File: src/rtl/rggen_bit_field_initiator.sv
// Host-side initiator for a single rggen bit field: accepts one request, issues a
// one-cycle access strobe, optionally waits, then holds the response until taken.
module rggen_bit_field_initiator #(
    parameter int WIDTH       = 8,
    parameter int WAIT_CYCLES = 0
) (
    input  logic             i_clk,
    input  logic             i_rst,
    input  logic             i_req_valid,
    output logic             o_req_ready,
    input  logic             i_req_write,
    input  logic [WIDTH-1:0] i_req_strobe,
    input  logic [WIDTH-1:0] i_req_write_data,
    output logic             o_read_valid,
    output logic             o_write_valid,
    output logic [WIDTH-1:0] o_mask,
    output logic [WIDTH-1:0] o_write_data,
    input  logic [WIDTH-1:0] i_read_data,
    output logic             o_rsp_valid,
    input  logic             i_rsp_ready,
    output logic [WIDTH-1:0] o_rsp_read_data,
    output logic [1:0]       o_rsp_status,
    output logic             o_busy
);

    typedef enum logic [1:0] {
        IDLE     = 2'd0,
        ACCESS   = 2'd1,
        WAIT     = 2'd2,
        RESPONSE = 2'd3
    } state_t;

    localparam logic [3:0] WAIT_LOAD = 4'((WAIT_CYCLES > 0) ? WAIT_CYCLES - 1 : 0);

    state_t     state;
    logic [3:0] wait_cnt;
    logic       write_q;

    always_ff @(posedge i_clk) begin
        if (i_rst) begin
            state           <= IDLE;
            wait_cnt        <= 4'd0;
            write_q         <= 1'b0;
            o_req_ready     <= 1'b1;
            o_read_valid    <= 1'b0;
            o_write_valid   <= 1'b0;
            o_mask          <= '0;
            o_write_data    <= '0;
            o_rsp_valid     <= 1'b0;
            o_rsp_read_data <= '0;
            o_rsp_status    <= 2'b00;
            o_busy          <= 1'b0;
        end else begin
            unique case (state)
                IDLE: begin
                    if (i_req_valid) begin
                        state         <= ACCESS;
                        write_q       <= i_req_write;
                        o_req_ready   <= 1'b0;
                        o_busy        <= 1'b1;
                        o_mask        <= i_req_strobe;
                        o_write_data  <= i_req_write_data;
                        o_write_valid <= i_req_write && (i_req_strobe != '0);
                        o_read_valid  <= !i_req_write && (i_req_strobe != '0);
                    end
                end
                ACCESS: begin
                    // Sample read data on this edge, before any read side effect lands.
                    o_rsp_read_data <= (!write_q && (o_mask != '0)) ? (i_read_data & o_mask) : '0;
                    o_rsp_status    <= (o_mask == '0) ? 2'b01 : 2'b00;
                    o_read_valid    <= 1'b0;
                    o_write_valid   <= 1'b0;
                    o_mask          <= '0;
                    o_write_data    <= '0;
                    if (WAIT_CYCLES > 0) begin
                        state    <= WAIT;
                        wait_cnt <= WAIT_LOAD;
                    end else begin
                        state       <= RESPONSE;
                        o_rsp_valid <= 1'b1;
                    end
                end
                WAIT: begin
                    if (wait_cnt == 4'd0) begin
                        state       <= RESPONSE;
                        o_rsp_valid <= 1'b1;
                    end else begin
                        wait_cnt <= wait_cnt - 4'd1;
                    end
                end
                RESPONSE: begin
                    if (i_rsp_ready) begin
                        state       <= IDLE;
                        o_rsp_valid <= 1'b0;
                        o_busy      <= 1'b0;
                        o_req_ready <= 1'b1;
                    end
                end
                default: state <= IDLE;
            endcase
        end
    end

endmodule

File: config.mk
export PLATFORM = asap7
export DESIGN_NAME = rggen_bit_field_initiator
export DESIGN_NICKNAME = d
export VERILOG_FILES = /design/src/rtl/rggen_bit_field_initiator.sv
export SDC_FILE = /design/constraint.sdc
export NUM_CORES = 1
export LEC_CHECK = 0
export CAP_MARGIN = 20
export CORE_MARGIN = 3
export CORE_UTILIZATION = 30
export CORNER = TC
export CTS_BUF_LIST = BUFx4_ASAP7_75t_R BUFx8_ASAP7_75t_R BUFx16f_ASAP7_75t_R
export DETAILED_ROUTE_END_ITERATION = 8
export DONT_BUFFER_PORTS = 1
export PLACE_DENSITY = 0.49
export SLEW_MARGIN = 5
export SYNTH_ARGS = -nofsm -noshare
export SYNTH_HDL_FRONTEND = slang
export SYNTH_SLANG_ARGS = --single-unit
File: constraint.sdc
# times in ps, capacitances in fF
create_clock -name i_clk -period 370 [get_ports i_clk]
set_input_delay 74 -clock i_clk [delete_from_list [all_inputs] [get_ports i_clk]]
set_output_delay 74 -clock i_clk [all_outputs]
set_load 2 [all_outputs]
## Word-level counts from Yosys, hierarchy flattened

Index checks and enable logic that the tools add are counted.
W data, S select, Z words.

- Add/subtract/negate cells: 1
- Multiplexer cells: 22
- Reduce and logical (&&, ||, !) cells: 19
- Bitwise gates (word level): 2
- Divide/modulo/power cells: 0
- Shift operators: 0
- Multiply operators: 0
- $lt $le $gt $ge: 0
- Equal/unequal tests: 6

Operator list:

| operator | count |
|---|---|
| $pmux W8 S2 | 2 |
| $mux W8 | 3 |
| $reduce_bool A8 Y1 | 2 |
| $reduce_and A3 Y1 | 3 |
| $and A8 B8 Y8 | 1 |
| $logic_not A8 Y1 | 1 |
| $mux W1 | 8 |
| $pmux W1 S2 | 4 |
| $pmux W2 S4 | 1 |
| $mux W2 | 3 |
| $ne A2 B2 Y1 const B | 3 |
| $reduce_and A2 Y1 | 3 |
| $eq A2 B2 Y1 const B | 2 |
| $logic_not A4 Y1 | 1 |
| $reduce_bool A2 Y1 | 2 |
| $sub A4 B1 Y4 const B | 1 |
| $logic_and A1 B1 Y1 | 3 |
| $pmux W1 S3 | 1 |
| $reduce_bool A3 Y1 | 1 |
| $eq A2 B1 Y1 const B | 1 |
| $logic_not A1 Y1 | 2 |
| $logic_not A2 Y1 | 1 |
| $not A1 Y1 | 1 |

- Register bits after elaboration: 38
- Latch bits: 0
- RAM bits: 0
- Memories: 0
- Memory bits (read-only): 0
- Input port bits: 29
- Output and inout port bits: 31
- Logic and storage cells: 62

## Depth between registers and ports, before layout

- Word-level depth: 4
- Depth in mapped cells: 5
- Depth with buffers taken out: 4

## Worst setup path after synthesis

Ideal clock, no wire load.

- Path type: register to register
- Start point: reg state[0]
- End point: reg write_q
- Clock period less this slack: 208.7 ps
- Stages on the path, launching flop included: 5
- Data required time: 349.8 ps
- Buffers on the path: 2
- Data arrival time: 188.5 ps
- Setup slack: 161.3 ps
- Setup time: 20.2 ps
- Cells stage by stage: DFFHQNx1 AND3x1 BUFx3 BUFx2 OA211x2

- Cells in the longest elaborated chain, start to end: 2

Ends and longest elaborated chain:

| element | RTL line | RTL |
|---|---|---|
| start: declaration | 35 | `state_t state;` |
| start signal: assignment | 41 | `state <= IDLE;` |
| start signal: assignment | 57 | `state <= ACCESS;` |
| start signal: assignment | 76 | `state <= WAIT;` |
| $logic_not A2 Y1 | 54 | `unique case (state)` |
| $reduce_and A2 Y1 (no line) | - |  |
| end signal: assignment | 58 | `write_q <= i_req_write;` |
| end: declaration | 37 | `logic write_q;` |

No other way between the ends.
A chain may end at the register's enable or synchronous reset.

## Worst setup path after layout

- Start point: reg state[1]
- End point: reg o_write_valid

- Cells in the longest elaborated chain, start to end: 3
- Elaborated cells on any way between the ends: 6
- Those cells by class: 2 x eq/ne; 1 x mux; 3 x reduce/logical

Ends and longest elaborated chain:

| element | RTL line | RTL |
|---|---|---|
| $eq A2 B1 Y1 or $logic_not A2 Y1 (tied branches) | 54 |  |
| $reduce_bool A2 Y1 (no line) or $ne A2 B2 Y1 (tied branches) | - |  |
| $reduce_and A2 Y1 (no line) | - |  |
| end signal: assignment | 63 | `o_write_valid <= i_req_write && (i_req_strobe != '0);` |
| end: declaration | 15 | `output logic o_write_valid,` |

Parallel ways exist; a longest one is shown, timed or not.

==> flow_summary.toml <==
[cts]
clk_pin_slew_ps = 22
cts_hold_buf = 0
cts_tree = "built"
cts_resized = 0
numCtsBuffers = 5
insertion_delay_ps = 56
cts_max_level = 2
postCtsSetupRepairBufs = 0
ctsRootBufferMaster = "BUFx4"
cts_sinks = 37
cts_buffer_depth = 2

[drt]
wl_um = 562
vias = 1445
route.detailed.drc = 0
ant_nets = 0
wire_per_inst_um = 2.53
drtIter0Drc = 53
viasPerCell = 6.51
first_pass_iters = 4

[timing]
setup_violations = 0
grt_setup_unrepaired = "false"
fmax_ghz = 4.01
hold_violations = 0
fin_setup_tns_ps = 0
final.min_clock_period_ps = 249
tightest_slew_ps = 123
fin_crit_sh = 0.673
hold_ws_ps = 8.44
worst_slack_ps = 121
drv_slew = 0
max_slew_margin = 0.614
finalClockSkew_ps = 3.51

[floorplan]
design.core.area_sq_um = 67.8
dieArea_sq_um = 208
num_io_pins = 60
fp.dieH_um = 14.4
initial_utilization = 0.314
chipWidth_um = 14.4
num_rows = 30

[finish]
drive_gt1_frac = 0.173
fillers = 321
area_growth_pct = 8.71
n_antenna_cell = 0
nNetsFinal = 190

[placement]
place.gp.congestion = 0.500
hpwl_um = 472
io_buffers = 0
place_ws_ps = 118

[grt]
grt_pass1_wl_um = 815
grt-ovfl-total = 0
use_m4 = 0.0372
busiest_layer = "M3"
use_m3 = 0.0545
grt_pass1_vias = 1354
m2_usage = 0.0480
grt_max_degree = 20
grt_use_total = 0.0324

[worst_setup_path]
start_kind = "register"
cp_top_family = "simple AND/OR/NAND/NOR gates"
critPathMaxFanout = 19
worst-setup-path-type = "reg -> reg"
cp_num_buf_inv = 0
cpMaxStageDelayCell = "DFFHQNx1"
required_ps = 413
max_stage_delay_ps = 86
crit_arrival_ps = 292
crit_chain = "AND3x1, AND2x2, AO32x1"
cp-end-kind = "register"

[logic_synthesis]
yosysWarnings = 1
synth_cells = 160
yosysSeqAreaShare = 0.508
synth_cell_type_count = 27
syn_nets = 189
ys_ff_latch = 37
syn_avg_cell_area_sq_um = 0.133
syn_area_sq_um = 21.3

[worst_hold_path]
hp-class = "in -> reg"

[job]
cap_violations = 0

[power_and_ir_drop]
powerDensity_nw_per_um2 = 9830
power.leakage_uw = 0.0182
ir_worst_vdd_uv = 1970

[status]
outcome = "finished, final reports clean"
## cell usage in the layout (no fill, tap or decap)
cell type,Yosys,routed
AOI21x1,2,2
INVx5,1,1
INVx1,38,38
OR4x2,1,1
OA21x2,8,8
OR3x1,3,3
AND3x1,4,4
DFFHQNx1,37,37
BUFx3,1,1
OR2x2,1,1
INVx3,0,2
OR5x1,1,1
NOR2x1,7,7
NAND2x1,4,4
AO32x1,24,24
BUFx4,0,5
AND2x2,3,3
AND4x1,5,5
AND4x2,1,1
OR4x1,1,1
AND2x4,1,1
AO21x1,5,5
OA211x2,2,2
NOR2x2,1,1
INVx2,0,1
AO22x1,2,2
TIELOx1,1,1
## sequential cells by signal (all words and copies together) (netlist names)
name,flops
o_busy,1
write_q,1
state,2
o_req_ready,1
o_rsp_valid,1
o_write_valid,1
o_mask,8
o_read_valid,1
wait_cnt,4
o_rsp_status,1
o_write_data,8
o_rsp_read_data,8
## cells by family after synthesis
group                  after synthesis  share of synthesized area
buffers and inverters               46                      0.116
AO/OA/AOI/OAI                       43                      0.225
flip-flops                          37                      0.508
other                                1                    0.00206
AND/OR/NAND/NOR                     33                      0.150
## final timing paths
check / startpoint / to / slack, ps / cells after the start
min: i_rst / wait_cnt[1]$_SDFFE_PP0P_ / 8 / 1
min reg2reg: wait_cnt[3]$_SDFFE_PP0P_ / wait_cnt[3]$_SDFFE_PP0P_ / 68 / 2
max reg2reg: state[1]$_SDFFE_PP0P_ / o_write_valid$_SDFFE_PP0P_ / 121 / 3
max: state[1]$_SDFFE_PP0P_ / o_write_valid$_SDFFE_PP0P_ / 121 / 3
## report_power, final
group / switching (uW) / total, uW / internal [uW]
clock network: 40.4 / 67.8 / 27.4
registers: 4.36 / 131 / 126
logic: 17.6 / 28.9 / 11.3
total: 62.4 / 227 / 165
## cell usage after synthesis (all sizes together)
library cell	count	area (sq um)
AND2	4	0.408
AND3	4	0.350
AND4	6	0.627
AO21	5	0.437
AO22	2	0.262
AO32	24	2.80
AOI21	2	0.233
BUF	7	0.700
DFFHQN	37	10.8
INV	39	1.76
NAND2	4	0.350
NOR2	8	0.758
OA21	8	0.816
OA211	2	0.233
OR2	1	0.0875
OR3	3	0.262
OR4	2	0.219
OR5	1	0.117
TIELO	1	0.0437
## per-stage QoR
stage	power, uW	std cells	instance area (sq um)	utilization
after floorplan	163	160	21.3	-
after global placement	165	214	22.4	0.330
final	227	222	23.1	0.341
after CTS	229	222	23.1	0.341
after detailed placement	165	214	22.4	0.330
after global routing	235	222	23.1	0.341
## final cells by class
| type | count | area (sq um) | area share |
|---|---|---|---|
| tie cells | 1 | 0.0437 | 0.00189 |
| inverters | 39 | 1.76 | 0.0763 |
| multi-input cells | 76 | 7.96 | 0.344 |
| repair buffers | 1 | 0.0875 | 0.00379 |
| flip-flops and latches | 37 | 10.8 | 0.467 |
| clock buffers | 5 | 0.510 | 0.0221 |
| clock inverters | 3 | 0.204 | 0.00883 |
| well taps | 60 | 1.75 | 0.0757 |
## worst register-to-register path, stage by stage (launching register included)
cell and delay [ps]:
DFFHQNx1 86, AND3x1 85, AND2x2 43, AO32x1 24
## routing by layer
layer  part of all wire  wire length [um]
M4                 0.20               112
M6                    0                 0
M2                 0.27               153
M7                    0                 0
M5                 0.12                70
M3                 0.40               226
Power figures use the tool's default switching activity.
